[config.mk]
export PLATFORM = asap7
export DESIGN_NAME = ascon_fsm
export DESIGN_NICKNAME = d
export VERILOG_FILES = /design/src/rtl/ascon_pkg.sv /design/src/rtl/ascon_round_counter.sv /design/src/rtl/ascon_fsm.sv
export SDC_FILE = /design/constraint.sdc
export NUM_CORES = 1
export LEC_CHECK = 0
export ABC_CLOCK_PERIOD_IN_PS = 230
export BUFFER_PORTS_ARGS = -buffer_cell BUFx3_ASAP7_75t_R
export CAP_MARGIN = 20
export CORE_MARGIN = 1
export CORE_UTILIZATION = 48
export CORNER = TC
export DETAILED_ROUTE_END_ITERATION = 16
export GPL_TIMING_DRIVEN = 0
export PLACE_DENSITY_LB_ADDON = 0.12
export SLEW_MARGIN = 5
export SYNTH_ARGS = -nofsm -noshare
export SYNTH_HDL_FRONTEND = slang
export SYNTH_SLANG_ARGS = --single-unit
[constraint.sdc]
# times in ps, capacitances in fF
create_clock -name i_clock -period 230 [get_ports i_clock]
set_clock_uncertainty 5 [all_clocks]
set_input_delay 34.5 -clock i_clock [delete_from_list [all_inputs] [get_ports i_clock]]
set_output_delay 34.5 -clock i_clock [all_outputs]
set_load 1 [all_outputs]
[src/rtl/ascon_pkg.sv]
// Shared types and round constants for the ASCON-128 control path.
package ascon_pkg;

  localparam int ROUND_WIDTH   = 4;
  localparam int ROUNDS_A      = 12;
  localparam int ROUNDS_B      = 6;
  localparam int ROUND_START_B = ROUNDS_A - ROUNDS_B;

  // Round indices as they appear on the round bus.
  localparam logic [ROUND_WIDTH-1:0] ROUND_LAST    = ROUND_WIDTH'(ROUNDS_A - 1);
  localparam logic [ROUND_WIDTH-1:0] ROUND_B_FIRST = ROUND_WIDTH'(ROUND_START_B);
  localparam logic [ROUND_WIDTH-1:0] ROUND_B_NEXT  = ROUND_WIDTH'(ROUND_START_B + 1);

  typedef enum logic [2:0] {
    S_IDLE    = 3'd0,
    S_INIT    = 3'd1,
    S_WAIT_AD = 3'd2,
    S_AD      = 3'd3,
    S_WAIT_PT = 3'd4,
    S_PT      = 3'd5,
    S_FINAL   = 3'd6,
    S_DONE    = 3'd7
  } t_fsm_state;

endpackage

[src/rtl/ascon_round_counter.sv]
// Round counter for the permutation: loadable, incrementing, flags the final round.
module ascon_round_counter
  import ascon_pkg::*;
(
  input  logic                   i_clock,
  input  logic                   i_reset_n,
  input  logic                   i_load,
  input  logic [ROUND_WIDTH-1:0] i_load_value,
  input  logic                   i_inc,
  output logic [ROUND_WIDTH-1:0] o_count,
  output logic                   o_last
);

  logic [ROUND_WIDTH-1:0] r_count;

  // Load has priority over increment; the FSM loads on every phase boundary
  // so the count never steps past the final round.
  always_ff @(posedge i_clock) begin
    if (!i_reset_n)  r_count <= '0;
    else if (i_load) r_count <= i_load_value;
    else if (i_inc)  r_count <= r_count + 1'b1;
  end

  assign o_count = r_count;
  assign o_last  = (r_count == ROUND_LAST);

endmodule

[src/rtl/ascon_fsm.sv]
// Control FSM for the ASCON-128 encryption datapath.
// Optional feature macro: ASCON_FSM_ABORT_EN adds i_abort (cancel a message).
//
// Block handshake: a block is transferred in the cycle where both
// i_block_valid and o_block_ready are high; i_block_last is sampled only in
// that cycle. o_block_ready depends on state alone, never on i_block_valid.
module ascon_fsm
  import ascon_pkg::*;
(
  input  logic                   i_clock,
  input  logic                   i_reset_n,
`ifdef ASCON_FSM_ABORT_EN
  input  logic                   i_abort,
`endif
  input  logic                   i_start,
  input  logic                   i_has_ad,
  input  logic                   i_block_valid,
  input  logic                   i_block_last,
  output logic                   o_block_ready,
  output logic [ROUND_WIDTH-1:0] o_round,
  output logic                   o_enable_state,
  output logic                   o_select_init,
  output logic                   o_enable_xor_data,
  output logic                   o_enable_xor_key_begin,
  output logic                   o_enable_xor_key_end,
  output logic                   o_enable_xor_lsb,
  output logic                   o_enable_cipher,
  output logic                   o_enable_tag,
  output logic                   o_busy,
  output logic                   o_done,
  output logic [2:0]             o_dbg_state
);

  t_fsm_state             r_state;
  t_fsm_state             w_next;
  logic                   r_has_ad;
  logic                   r_last;
  logic                   w_load;
  logic [ROUND_WIDTH-1:0] w_load_value;
  logic                   w_inc;
  logic [ROUND_WIDTH-1:0] w_count;
  logic                   w_count_last;
  logic                   w_abort;
  logic                   w_start;
  logic                   w_wait;
  logic                   w_accept;

`ifdef ASCON_FSM_ABORT_EN
  assign w_abort = i_abort && (r_state != S_IDLE);
`else
  assign w_abort = 1'b0;
`endif

  // A start seen while reset is low must not leak datapath enables.
  assign w_start  = i_start && i_reset_n && (r_state == S_IDLE);
  assign w_wait   = !w_abort && ((r_state == S_WAIT_AD) || (r_state == S_WAIT_PT));
  assign w_accept = w_wait && i_block_valid;

  assign o_block_ready = w_wait;
  assign o_busy        = (r_state != S_IDLE);
  assign o_dbg_state   = r_state;

  ascon_round_counter u_counter (
    .i_clock      (i_clock),
    .i_reset_n    (i_reset_n),
    .i_load       (w_load),
    .i_load_value (w_load_value),
    .i_inc        (w_inc),
    .o_count      (w_count),
    .o_last       (w_count_last)
  );

  // State register plus the per-message flags captured at start and accept.
  always_ff @(posedge i_clock) begin
    if (!i_reset_n) begin
      r_state  <= S_IDLE;
      r_has_ad <= 1'b0;
      r_last   <= 1'b0;
    end else begin
      r_state <= w_next;
      if (w_start)  r_has_ad <= i_has_ad;
      if (w_accept) r_last   <= i_block_last;
    end
  end

  // Next-state, counter control and Moore-decoded datapath enables.
  always_comb begin
    w_next                 = r_state;
    w_load                 = 1'b0;
    w_load_value           = '0;
    w_inc                  = 1'b0;
    o_round                = '0;
    o_enable_state         = 1'b0;
    o_select_init          = 1'b0;
    o_enable_xor_data      = 1'b0;
    o_enable_xor_key_begin = 1'b0;
    o_enable_xor_key_end   = 1'b0;
    o_enable_xor_lsb       = 1'b0;
    o_enable_cipher        = 1'b0;
    o_enable_tag           = 1'b0;
    o_done                 = 1'b0;

    if (w_abort) begin
      w_next = S_IDLE;
      w_load = 1'b1;
    end else begin
      case (r_state)
        S_IDLE: begin
          if (w_start) begin
            o_select_init  = 1'b1;
            o_enable_state = 1'b1;
            w_load         = 1'b1;
            w_next         = S_INIT;
          end
        end
        S_INIT: begin
          o_enable_state = 1'b1;
          o_round        = w_count;
          if (w_count_last) begin
            o_enable_xor_key_end = 1'b1;
            o_enable_xor_lsb     = !r_has_ad;
            w_load               = 1'b1;
            w_next               = r_has_ad ? S_WAIT_AD : S_WAIT_PT;
          end else begin
            w_inc = 1'b1;
          end
        end
        S_WAIT_AD: begin
          if (w_accept) begin
            o_enable_state    = 1'b1;
            o_enable_xor_data = 1'b1;
            o_round           = ROUND_B_FIRST;
            w_load            = 1'b1;
            w_load_value      = ROUND_B_NEXT;
            w_next            = S_AD;
          end
        end
        S_AD: begin
          o_enable_state = 1'b1;
          o_round        = w_count;
          if (w_count_last) begin
            o_enable_xor_lsb = r_last;
            w_load           = 1'b1;
            w_next           = r_last ? S_WAIT_PT : S_WAIT_AD;
          end else begin
            w_inc = 1'b1;
          end
        end
        S_WAIT_PT: begin
          if (w_accept) begin
            o_enable_state    = 1'b1;
            o_enable_xor_data = 1'b1;
            o_enable_cipher   = 1'b1;
            w_load            = 1'b1;
            if (i_block_last) begin
              // Last plaintext block starts finalisation at round 0 directly.
              o_enable_xor_key_begin = 1'b1;
              o_round                = '0;
              w_load_value           = ROUND_WIDTH'(1);
              w_next                 = S_FINAL;
            end else begin
              o_round      = ROUND_B_FIRST;
              w_load_value = ROUND_B_NEXT;
              w_next       = S_PT;
            end
          end
        end
        S_PT: begin
          o_enable_state = 1'b1;
          o_round        = w_count;
          if (w_count_last) begin
            w_load = 1'b1;
            w_next = S_WAIT_PT;
          end else begin
            w_inc = 1'b1;
          end
        end
        S_FINAL: begin
          o_enable_state = 1'b1;
          o_round        = w_count;
          if (w_count_last) begin
            o_enable_xor_key_end = 1'b1;
            o_enable_tag         = 1'b1;
            w_load               = 1'b1;
            w_next               = S_DONE;
          end else begin
            w_inc = 1'b1;
          end
        end
        S_DONE: begin
          o_done = 1'b1;
          w_next = S_IDLE;
        end
        default: begin
          w_next = S_IDLE;
          w_load = 1'b1;
        end
      endcase
    end
  end

endmodule

# Word-level counts from Yosys, hierarchy flattened
# Index checks and enable logic that the tools add are counted.
# totals
reg_bits,9
input_bits,6
elab_cells,72
# classes
add_sub_neg,1
n_eq_ne,15
n_mux,40
n_reduce_logical,12
# op_table
cell,count
3-bit 2-to-1 mux,15
3-bit one-hot mux with 8 select lines,1
1-bit 2-to-1 mux,16
3-bit == test (second input constant),4
4-bit one-hot mux with 3 select lines,1
4-bit 2-to-1 mux,2
2-bit by 1-bit inequality test with 1-bit output (second input constant),4
7-bit AND reduction,1
3-bit by 2-bit == test with 1-bit output (second input constant),2
2-bit inequality test (second input constant),3
1-bit one-hot mux with 3 select lines,2
3-bit one-hot mux with 2 select lines,1
4-bit by 1-bit adder with 4-bit output (second input constant),1
4-bit == test (second input constant),1
2-bit OR reduction,2
4-bit OR reduction,1
3-bit by 1-bit == test with 1-bit output (second input constant),1
1-bit logical AND,3
3-bit zero test,1
3-bit nonzero test,1
2-bit 2-to-1 mux,1
1-bit one-hot mux with 2 select lines,1
2-bit nonzero test,1
1-bit zero test,1
1-bit logical OR,1

# Depth between registers and ports, before layout
# Gate-level depths: netlist of the first run.
# logic_depth
depth_word,6
depth_mapped,8
ltp_nobuf,7

# Cells and area by module
# A second synthesis of the first run with hierarchy kept.
# hier_totals
hier_cells,112
hier_area_um2,12.772
# modules_own_cells
module,n_inst,cells_per_inst,area_per_inst_um2,seq_area_each_um2
ascon_fsm,1,80,8.938,1.458
ascon_round_counter,1,32,3.835,1.166

# Worst setup path before layout of the first run
# Ideal clock, no wire load.
# synth_path
path_type,register to register
startpoint,"register r_state[2], in the netlist o_dbg_state[2]"
endpoint,"register r_state[2], in the netlist o_dbg_state[2]"
setup_ps,20.6
arrival_ps,238.3
t_required_ps,204.4
slack_ps,-33.9
path_stages_with_launch,9
n_path_buf,1
synth_period_minus_slack_ps,263.9
path_cell_list,DFFHQNx1 BUFx12f AND3x4 NAND3x2 INVx4 AOI21x1 OA211x2 OR4x1 OAI21x1
# synth_via
elab_chain_len,5
# synth_rtl
item,line_no,rtl
"start, declared",ascon_fsm.sv:34,t_fsm_state r_state;
"start signal, assigned",ascon_fsm.sv:80,r_state <= w_next;
3-bit by 2-bit == test with 1-bit output or 3-bit == test (tied branches),"ascon_fsm.sv:56, ascon_fsm.sv:107",
1-bit logical OR,ascon_fsm.sv:56,assign w_wait = !w_abort && ((r_state == S_WAIT_AD) || (r_state == S_WAIT_PT));
1-bit logical AND,ascon_fsm.sv:57,assign w_accept = w_wait && i_block_valid;
2-bit inequality test (no source line),--,
7-bit AND reduction (no source line),--,
# Parallel ways exist; a longest one is shown, timed or not.
# A chain may end at the register's enable or synchronous reset.

# Final worst setup path of the first run
# layout_path
startpoint,"register r_state[0], in the netlist o_dbg_state[0]"
endpoint,output port o_enable_state
# layout_via
elab_chain_len,5
# layout_rtl
item,line_no,rtl
3-bit by 2-bit == test with 1-bit output or 3-bit == test (tied branches),"ascon_fsm.sv:56, ascon_fsm.sv:107",
1-bit logical OR,ascon_fsm.sv:56,
1-bit logical AND,ascon_fsm.sv:57,
1-bit 2-to-1 mux,"ascon_fsm.sv:129, ascon_fsm.sv:150",
1-bit one-hot mux with 3 select lines *,ascon_fsm.sv:107,case (r_state)
"end, declared",ascon_fsm.sv:21,"output logic o_enable_state,"
# Every way passes the cells marked *; elsewhere a longest branch is shown, timed or not.

==> flow_results.org, run 1 <==
** Run status
- The flow ran to the end, but the final reports show violations.
- The final reports fail on setup timing.

** Worst setup path
- Largest driver fanout on the critical path :: 4
- The critical path is of the register to output port type.
- At the worst endpoint, the required time is approximately 190 ps.
- Worst Setup End Kind :: output port
- STA classifies the critical path startpoint as a register.
- At the worst endpoint, the arrival time is 241 ps.

** Clock tree
- After clock tree synthesis, the clock-pin slew on the worst setup and hold paths is just under 20 ps.
- TritonCTS built the clock tree.
- For this design, the sink count on the clock tree is 9.
- Clock root buffer :: BUFx2
- CTS Hold Buffers Added :: 0
- Number of CTS-inserted buffers :: 3
- Clock latency of the later-clocked register in the worst-skew pair :: 40 ps
- CTS max path bufs :: 2
- In this run the number of H-tree levels came out at 1.

** Pwr
- Max VDD drop :: roughly 6.2 mV
- Power spread over the standard cell area amounts to around 15,000 mW/mm².
- For this design the static power due to leakage is approximately 0.020 µW.
- Post-layout power :: approximately 260 µW

** Timing
- At the pin with the least slew margin, the transition time is between 40 and 50 ps.
- Number of hold violations in the final report :: 0
- Setup slack after layout :: -50.7 ps
- Maximum achievable frequency :: roughly 3600 MHz
- Shortest period the worst path allows :: 281 ps
- Final setup fails :: 20
- The max-slew violation count was 0.
- The worst pin sits at a relative slew slack of 85.5%.
- The final critical path takes up 122% of the cycle.
- Unrepaired setup endpoints after global routing :: yes
- Setup TNS Final :: -722 ps

** Routing
- The detailed router put a total of between 90 and 100 µm of wire on M2.
- Once detail routing completed, the nets flagged for antenna violations numbered 0.
- For this block, the routed nets add up to roughly 270 µm of wire.
- Wire per inst :: around 1.5 µm
- Wire segments on M3 add up to approximately 140 µm in the final route.
- In the routed layout, each cell is associated on average with a via count of slightly above 6.
- DR WL M4 :: roughly 19 µm
- Total number of vias :: about 1.1k
- For this run, design rule violations remaining after detail routing come to 0.
- The first TritonRoute pass finished after 2 iterations.
- Detailed Route Iter0 Violations :: 5
- Routed signal wires occupy layers up through M5.

** Synth
- Post-Synthesis Net Count :: approximately 100
- Dividing the synthesized area by the synthesized cell count gives 0.121 µm².
- Cell count after synthesis :: slightly below 100
- Fraction of the yosys area taken by sequential cells :: between 20% and 30%
- After synthesis, the share of flip-flops with an asynchronous set or reset is 0%.
- Seq cells post-synth :: 9
- Main flop type after synthesis :: DFFHQNx1
- Summed instance area of the synthesized netlist :: ~12 µm²
- Syn. warnings :: 1
- Number of distinct library cells after synthesis :: 32

** Floorplan
- Initial core utilization :: between 40% and 50%
- The core region is 23.9 µm².
- The die is 6.98 µm wide.
- The die covers 48.7 µm².
- The floorplan has 18 rows.
- 24 I/O pins were placed.
- Measured along the y axis, the die boundary spans about 7 µm.

** Finish
- The finished cells cover between 15 and 20 µm².
- The post-route netlist has around three fifths of its cells at a drive strength greater than 1.
- The repair_antennas step left the layout with diodes totalling 0.
- Area used by multi-input combinational logic :: between 7 and 8 µm²
- Nets@finish :: 147
- After filler insertion, the fill cell instance count of the layout stands at ~130.
- Final instance count without filler cells :: around 180
- Syn-to-layout area delta :: 45.9%
- Across the whole layout, storage elements account for 2.62 µm².
- Core Util, Final :: 72.6%

** GRT
- In the global route stage, overall resource usage came out at a little under 7%.
- Via count of the first global-routing pass :: around 1.0k
- Global routing finished with a remaining overflow of 0.
- Largest net degree at the start of global routing :: 11
- Wire length of the first global-routing pass :: 433 µm

** Placed design
- Final RePlAce weighted congestion :: between 0.4 and 0.5
- Area post-placement :: ~15 µm²
- Placed insts :: approximately 160
- Placed wire-length estimate after detailed placement :: 194 µm
- Total of buffers placed on input and output ports :: 23

** Hold path
- In this run the worst hold path is classified as primary input to register.

** Flow run
- Across the run, the number of max-cap violations was 0.
[cell type report]
cell class,instances,area share (%)
buffer,4,4.04
clock buffer,4,1.68
inverter,14,4.96
multi-input combinational,71,45.9
sequential,9,15.1
tap,36,6.06
timing repair buffer,38,22.2
[cells in the final DEF, fill, tap and decap left out, drive strengths merged, types with 3 or more instances in the layout]
cell / instances
AND2: 10
AND3: 7
AO21: 8
AO32: 4
AOI21: 3
BUF: 46
DFFHQN: 9
INV: 14
NAND2: 6
NOR2: 4
OA21: 5
OA211: 5
OAI21: 4
OR3: 3
OR4: 3
[registers in the layout, indices dropped and copies added (netlist names)]
name	cells
r_last	1
o_dbg_state	3
r_has_ad	1
u_counter.o_count	4
[critical path, stage by stage, from the launching register on]
cell      delay, ps
DFFHQNx1         65
BUFx3            27
AND3x4           27
NAND3x2          21
AND3x4           35
INVx4             8
BUFx6f           15
[routing by layer]
layer  vias to the layer above  GRT usage [%]
M3                          67           14.6
M5                           0           3.83
M7                           -              0
M4                          20           2.30
M2                         550           13.1
M6                           0              0
M1                         426              -
[what timing repair did]
| action | CTS | global route |
|---|---|---|
| setup buffers | 15 | 2 |
| endpoints found under the setup margin | 19 | 21 |
| pin swaps | 7 | 6 |
| resized for setup | 16 | 3 |
[final timing paths]
check                                                 start                           endpoint  slack (ps)  cells past startpoint
worst max-delay path            o_dbg_state[0]$_SDFFE_PN0P_                     o_enable_state         -51                      6
worst min-delay path                               i_has_ad              r_has_ad$_SDFFE_PN0P_           8                      2
worst max register to register  o_dbg_state[1]$_SDFFE_PN0P_  u_counter.o_count[2]$_SDFFE_PN0P_         -48                      8
worst min register to register        r_has_ad$_SDFFE_PN0P_              r_has_ad$_SDFFE_PN0P_          77                      3
[Yosys cell counts, types with 2 or more instances]
library cell | count | area, µm²
OA211x2 | 5 | 0.583
NAND2x1 | 6 | 0.525
INVx2 | 2 | 0.117
AND2x2 | 10 | 0.875
AND3x4 | 2 | 0.408
DFFHQNx1 | 9 | 2.62
INVx4 | 2 | 0.175
AOI21x1 | 3 | 0.350
AND3x1 | 5 | 0.437
NOR2x1 | 3 | 0.262
AO32x1 | 2 | 0.233
BUFx12f | 2 | 0.525
INVx1 | 9 | 0.394
AO21x1 | 8 | 0.700
OA21x2 | 5 | 0.510
OR3x1 | 3 | 0.262
OAI21x1 | 4 | 0.467
AO32x2 | 2 | 0.262
OR4x1 | 3 | 0.306
[power breakdown]
group,leakage (µW),switching [µW],internal (µW)
sequential,0.00200,5.76,57.3
combinational,0.0182,69.3,91.3
clock,0.000273,17.8,17.6
[per-stage QoR]
| step | setup WS, ps | hold WS (ps) |
|---|---|---|
| final | -50.7 | 8.36 |
| after global routing | -56.6 | 6.40 |
| after CTS | -55.0 | 7.90 |
| after detailed placement | -42.3 | 53.6 |
| after global placement | -41.3 | 53.2 |
| after floorplan | -31.5 | 37.7 |
[cells by family (layout without fill, tap and decap cells)]
logic type	after synthesis	after routing	synth area share, %
AOI/OAI and AO/OA	31	31	29.2
xor gates and xnor gates	2	2	2.70
buffers and inverters	18	60	12.9
DFF	9	9	22.1
and+or+nand+nor	38	38	33.1
Note: power is estimated with default switching activity, not from simulation.
==> run 2: changes to the inputs <==
CORE_UTILIZATION = 30   (was 48)
==> flow_results.org, run 2 (synthesis gave the netlist of run 1 again) <==
** Placed design
- In this run the tool buffered the top-level ports with 23 buffer cells.
- Prior to clock tree synthesis, the placed netlist has a worst setup slack of -42.5 ps.
- Placed wire-length estimate after detailed placement :: around 200 µm
- Final RePlAce weighted congestion :: approximately 0.46

** Worst setup path
- Worst Setup Path Type :: register to register
- Largest driver fanout on the critical path :: 9
- Traced cell by cell, the critical path runs through BUFx12 -> XOR2x2 -> NAND2x2 -> AND3x4 -> BUFx3 -> BUFx4f -> AO21x1 -> AO32x2.
- On the worst path, the slowest cell contributes a delay of 54 ps.
- STA classifies the critical path endpoint as a register.
- STA classifies the critical path startpoint as a register.
- On the critical path the largest part of the delay comes from buffers and inverters.
- Slowest library cell on the worst path :: DFFHQNx1
- The critical path crosses 8 cells after its start point.
- Data required, critical path :: 260 ps
- The startpoint identified for the worst register-to-register timing path is o_dbg_state[1]$_SDFFE_PN0P_.
- The endpoint identified for the worst register-to-register timing path is u_counter.o_count[2]$_SDFFE_PN0P_.
- The number of buffers and inverters on the critical path is 3.
- Critical path data arrival time :: slightly above 300 ps
- Setup slack on the worst reg-to-reg path comes out at -50 ps.
- The worst register-to-register path has a depth of 8.

** Finish
- Ratio of cells with drive above 1 in the final layout :: between 60 and 70%
- Ant diodes :: 0
- Most frequent cells in the layout :: 38 x BUFx3, 9 x BUFx6f, 9 x INVx1, 9 x DFFHQNx1
- Syn-to-layout area delta :: 55.7%
- Nets@finish :: about 160
- The register with the most flip-flops in the layout has 4 of them.
- Leaving out fill and tap cells, the most frequent cell in the layout is BUFx3.

** Timing
- At the pin with the least slew margin, the transition time is 50.7 ps.
- Once routing completed, OpenROAD measured the worst setup slack at -50.4 ps.
- Setup violations remaining at the end of the flow were counted as 19.
- Fin. max-slew vios :: 0
- Final period utilization :: 122%
- Setup repair after global routing could not meet its margin everywhere.
- Relative slew margins :: 84.2%
- For this run, the top clock speed supported by timing is about 3600 MHz.
- Number of hold violations in the final report :: 0
- For the finished layout, the period the worst path requires is roughly 280 ps.
- Setup TNS Final :: -712 ps

** Clock tree
- Clock-pin slew was measured on the worst setup and hold paths at around 20 ps.
- Clock tree synthesis inserted a total of 3 buffers.
- TritonCTS built the clock tree.
- Clk sinks :: 9
- CTS Hold Buffers Added :: 0
- The longest clock path from root to sink contains 2 buffers.
- H-Tree Level Count :: 1
- The tree is rooted in a BUFx2.
- At the later pin of the worst-skew pair, clock insertion delay measures 39 ps.

** GRT
- Wire length of the first global-routing pass :: ~450 µm
- Entering global routing, the biggest net connects 11 pins.
- In the global route stage, overall resource usage came out at 5.23%.
- The via count of the first global-routing pass was around 1.1k.
- The total overflow left after global routing is 0.

** Routing
- Wire segments on M4 add up to roughly 16 µm in the final route.
- The detailed router finished its first iteration with 18 violations.
- First-pass iteration count of the detailed router :: 2
- For this run, design rule violations remaining after detail routing come to 0.
- After detailed routing, the average wire length per cell comes to roughly 1.4 µm.
- M2 layer wirelength in the final routing :: roughly 100 µm
- Total number of vias :: 1,039
- Detailed-route vias per instance :: between 5 and 6
- M3 WL :: approximately 140 µm
- The detail route stage leaves a number of antenna-violating nets equal to 0.
- For this block, the routed nets add up to roughly 280 µm of wire.

** Pwr
- Design internal power :: 170 µW
- Of the total power, the clock network draws about an eighth.
- For this design the ratio of total power to cell area is roughly 14,000 mW/mm².
- Net switching is between 30% and 40% of the power.
- Summed over all cells, the static leakage comes to roughly 0.022 µW.
- In this run the power spent charging and discharging nets is ~94 µW.
- Across the VDD grid, the largest voltage drop is between 3 and 4 mV.
- Per report_power, the combinational group accounts for between 60% and 70% of the total.
- Share of power burned in registers :: 24.0%

** Floorplan
- Core Footprint :: a little under 40 µm²
- Number of placement rows :: 23
- 24 I/O pins were placed.
- In this run the vertical extent of the chip is just over 8 µm.
- The die covers 68.8 µm².
- Measured along the x axis, the die boundary spans 8.29 µm.
- Initial core utilization :: 30.5%

** Hold path
- Hold path startpoint :: i_has_ad
- Endpoint of the worst hold-timing path :: r_has_ad$_SDFFE_PN0P_
- Min-Delay Path Depth :: 2
- Min-delay worst type :: primary input to register

** Run status
- The run finished, with violations left.
- The checks that failed: setup timing.

** Flow run
- Max-cap violations in this run came to 0.
run 2: cell count changes in the layout (fill, tap and decap cells not counted), sizes merged:
cell | before | now
BUF | 46 | 54
run 2: worst reg2reg max path, delay by kind of cell, from the launching register on:
| kind | cells | stage delay (ps) |
|---|---|---|
| AO/OA/AOI/OAI | 2 | 58 |
| XOR/XNOR | 1 | 42 |
| buffers and inverters | 3 | 70 |
| flip-flops | 1 | 54 |
| AND/OR/NAND/NOR | 2 | 47 |
run 2: power by group through the flow:
| stage | Sequential [µW] | Clock, µW | Combinational [µW] |
|---|---|---|---|
| after floorplan | 65.8 | 0 | 93.7 |
| after global placement | 66.6 | 0 | 121 |
| after detailed placement | 66.6 | 0 | 121 |
| after CTS | 63.4 | 36.0 | 152 |
| after global routing | 63.7 | 37.6 | 173 |
| final | 63.4 | 35.0 | 166 |
run 2: area by class of cell:
cell class,instances,area [µm²]
buffer,4,0.700
clock buffer,4,0.292
fill,226,20.4
inverter,14,0.831
multi-input combinational,71,8.19
sequential,9,2.62
tap,46,1.34
timing repair buffer,46,4.52
run 2: worst max-delay path by stage:
stage                                             end                         from  slack [ps]
finish              u_counter.o_count[2]$_SDFFE_PN0P_  o_dbg_state[1]$_SDFFE_PN0P_         -50
global route                           o_enable_state  o_dbg_state[0]$_SDFFE_PN0P_         -56
CTS                                    o_enable_state  o_dbg_state[0]$_SDFFE_PN0P_         -53
detailed placement        o_dbg_state[2]$_SDFFE_PN0P_  o_dbg_state[2]$_SDFFE_PN0P_         -43
global placement          o_dbg_state[2]$_SDFFE_PN0P_  o_dbg_state[2]$_SDFFE_PN0P_         -42
floorplan                 o_dbg_state[2]$_SDFFE_PN0P_  o_dbg_state[2]$_SDFFE_PN0P_         -31
run 2: what timing repair did:
action	in CTS	in global routing
setup buffers	12	11
setup endpoints to repair	19	21
pin swaps	8	10
gates resized for setup	11	4
gates cloned	0	0
run 2: routing by layer:
layer | global-route usage [%] | vias to the layer above | share of wire [%]
M7 | 0 | - | 0
M6 | 0 | 0 | 0
M5 | 2.43 | 0 | 4.7
M4 | 1.71 | 18 | 5.8
M3 | 11.1 | 37 | 51
M2 | 10.2 | 542 | 38
M1 | - | 442 | -
run 2: stage by stage:
| step | util, % | power [µW] | area (µm²) | std cells | hold WS, ps |
|---|---|---|---|---|---|
| 3_3_place_gp | 39.2 | 187 | 15.3 | 167 | 53.3 |
| 3_5_place_dp | 39.2 | 187 | 15.3 | 167 | 53.2 |
| 4_1_cts | 44.4 | 251 | 17.3 | 183 | 7.06 |
| 2_1_floorplan | - | 160 | 11.9 | 98 | 37.7 |
| 5_1_grt | 47.6 | 274 | 18.5 | 194 | 6.00 |
| 6_report | 47.6 | 264 | 18.5 | 194 | 8.03 |
==> run 3: changes to the inputs <==
ABC_CLOCK_PERIOD_IN_PS = 340   (was 230)
clock period = 340 ps   (was 230 ps; I/O delays follow)
==> flow_results.org, run 3 (synthesis gave the netlist of run 1 again) <==
** Finish
- Leaving out fill and tap cells, the most frequent cell in the layout is BUFx3.
- Ant diodes :: 0
- Ratio of cells with drive above 1 in the final layout :: between 50% and 60%
- Syn-to-layout area delta :: 30.7%
- Largest register FFs :: 4
- Most frequent cells in the layout :: 24 x BUFx3, 10 x AND2x2, 9 x INVx1, 9 x DFFHQNx1, 8 x AO21x1
- Nets@finish :: between 100 and 150
- Summing all multi-input logic gate instances after layout gives between 7 and 8 µm².
- Fillers :: between 200 and 250
- Register cell area after layout :: roughly 2.6 µm²

** Floorplan
- Die width :: between 8 and 9 µm
- The die covers a little under 70 µm².
- In this run the count of I/O pins placed on the die edge is 24.
- Die outline height :: 8.29 µm
- Once the floorplan was initialized, standard cells occupied a little under a third of the core.
- Core Footprint :: between 30 and 40 µm²
- Number of placement rows :: 23

** Hold path
- The tightest min-delay check is of the primary input to register type.
- Min-Delay Path Depth :: 2

** Timing
- Shortest period the worst path allows :: about 320 ps
- Adding up every negative setup slack in the final design gives 0 ps.
- Slew at the pin with the worst max-slew slack :: between 50 and 60 ps
- Unrepaired setup endpoints after global routing :: no
- Relative slew margins :: 83.0%
- Dividing the final minimum period by the clock period gives between 90 and 100%.
- The max-slew violation count is 0.
- Maximum achievable frequency :: 3150 MHz
- The hold violation count in the final report came to 0.
- Worst slack on hold paths :: approximately 25 ps
- Setup violations remaining at the end of the flow were counted as 0.

** Clock tree
- Number of CTS-inserted buffers :: 3
- For this design, the sink count on the clock tree is 9.
- TritonCTS built the clock tree.
- Counting along the longest clock path gives a buffer depth of 2.
- The cell sitting at the root of the clock tree is a BUFx2.
- CTS built an H-tree with a depth of 1.
- CTS Hold Buffers Added :: 0
- After clock tree synthesis, the clock-pin slew on the worst setup and hold paths is ~19 ps.
- Cells resized by post-CTS repair :: 0
- Buffer count from post-CTS setup fixing :: 0
- For the worst-skew pair, the clock arrives at the later sink with an insertion delay of roughly 39 ps.

** Pwr
- Max VDD drop :: approximately 1.9 mV
- For this design the static power due to leakage is 0.0163 µW.
- In this run the power density over the cells is 9520 mW/mm².

** Routing
- Number of remaining DRC errors :: 0
- Across all layers, the routed design uses between 900 and 1k vias.
- Before antenna repair, the detailed router went through 3 iterations.
- Wire per inst :: 1.46 µm
- After the first detailed-routing iteration, the DRC count stood at 15.
- The final layout contains routed wiring with a total length of 249 µm.
- The count of nets left with antenna violations once routing finished came out at 0.
- In the routed layout, each cell is associated on average with a via count of between 5 and 6.

** Worst setup path
- Largest driver fanout on the critical path :: 10
- Data arrives at the worst endpoint at around 260 ps.
- The worst setup path is captured at an output port.
- Across all register-to-register paths, the minimum setup slack is roughly 69 ps.
- The worst setup path is of the register to output port kind.
- Measured in cells, the most critical reg-to-reg path has a length of 8.
- Startpoint types :: register
- At the worst endpoint, the required time is between 200 and 300 ps.

** Placed design
- Placed wire-length estimate after detailed placement :: a little over 200 µm
- Routability-driven placement finished with a final weighted congestion of just under 0.5.
- Buffers placed on the I/O ports in this run total 23.

** GRT
- The first global-routing pass estimated 420 µm of wire.
- Global routing consumed, over all layers together, 4.86% of the routing resources.
- The via count of the first global-routing pass is 976.
- Largest net degree at the start of global routing :: 11
- Summed over all layers, the global routing overflow is 0.

** Run status
- The flow ran to the end, and the final reports show no timing, DRC or antenna violations.

** Flow run
- Max-cap violations in this run came to 0.
## run 3: critical path, cell delays in order, from the launching register on
cell and delay [ps]:
DFFHQNx1 65, BUFx4f 33, AND2x2 33, NAND2x1 27, AND3x4 37, INVx4 8, BUFx3 17
## run 3: worst paths after layout
path	from	endpoint
worst min register to register	r_has_ad$_SDFFE_PN0P_	r_has_ad$_SDFFE_PN0P_
worst max register to register	o_dbg_state[2]$_SDFFE_PN0P_	u_counter.o_count[1]$_SDFFE_PN0P_
worst min-delay path	i_has_ad	r_has_ad$_SDFFE_PN0P_
worst max-delay path	o_dbg_state[0]$_SDFFE_PN0P_	o_enable_state
## run 3: cell type report
class / instances / share of cell area [%]
Tap cell: 46 / 8.64
Clock buffer: 4 / 1.88
Buffer: 4 / 4.69
Multi-Input combinational cell: 71 / 49.8
Inverter: 14 / 5.16
Sequential cell: 9 / 16.9
Timing Repair Buffer: 23 / 13.0
## run 3: per-stage QoR
step	cells	util (%)	setup slack (ps)	total power, µW	area, µm²
finish	171	39.9	22.2	148	15.5
global route	171	39.9	10.9	155	15.5
CTS	171	39.9	19.7	150	15.5
detailed placement	167	39.2	64.9	127	15.2
global placement	167	39.2	64.4	127	15.2
floorplan	98	-	76.1	108	11.9
## run 3: power by group
group          switching [µW]  total, µW  internal, µW
registers                5.13       43.9          38.8
logic                    38.6       80.6          42.0
clock network            11.4       23.3          11.9
total                    55.2        148          92.6
## run 3: per-layer routing
metal | wire (µm) | part of all wire [%] | global-route usage [%]
M2 | 94 | 38 | 9.44
M3 | 123 | 49 | 10.0
M4 | 14 | 5.6 | 1.77
M5 | 17 | 6.8 | 2.50
M6 | 0 | 0 | 0
M7 | 0 | 0 | 0
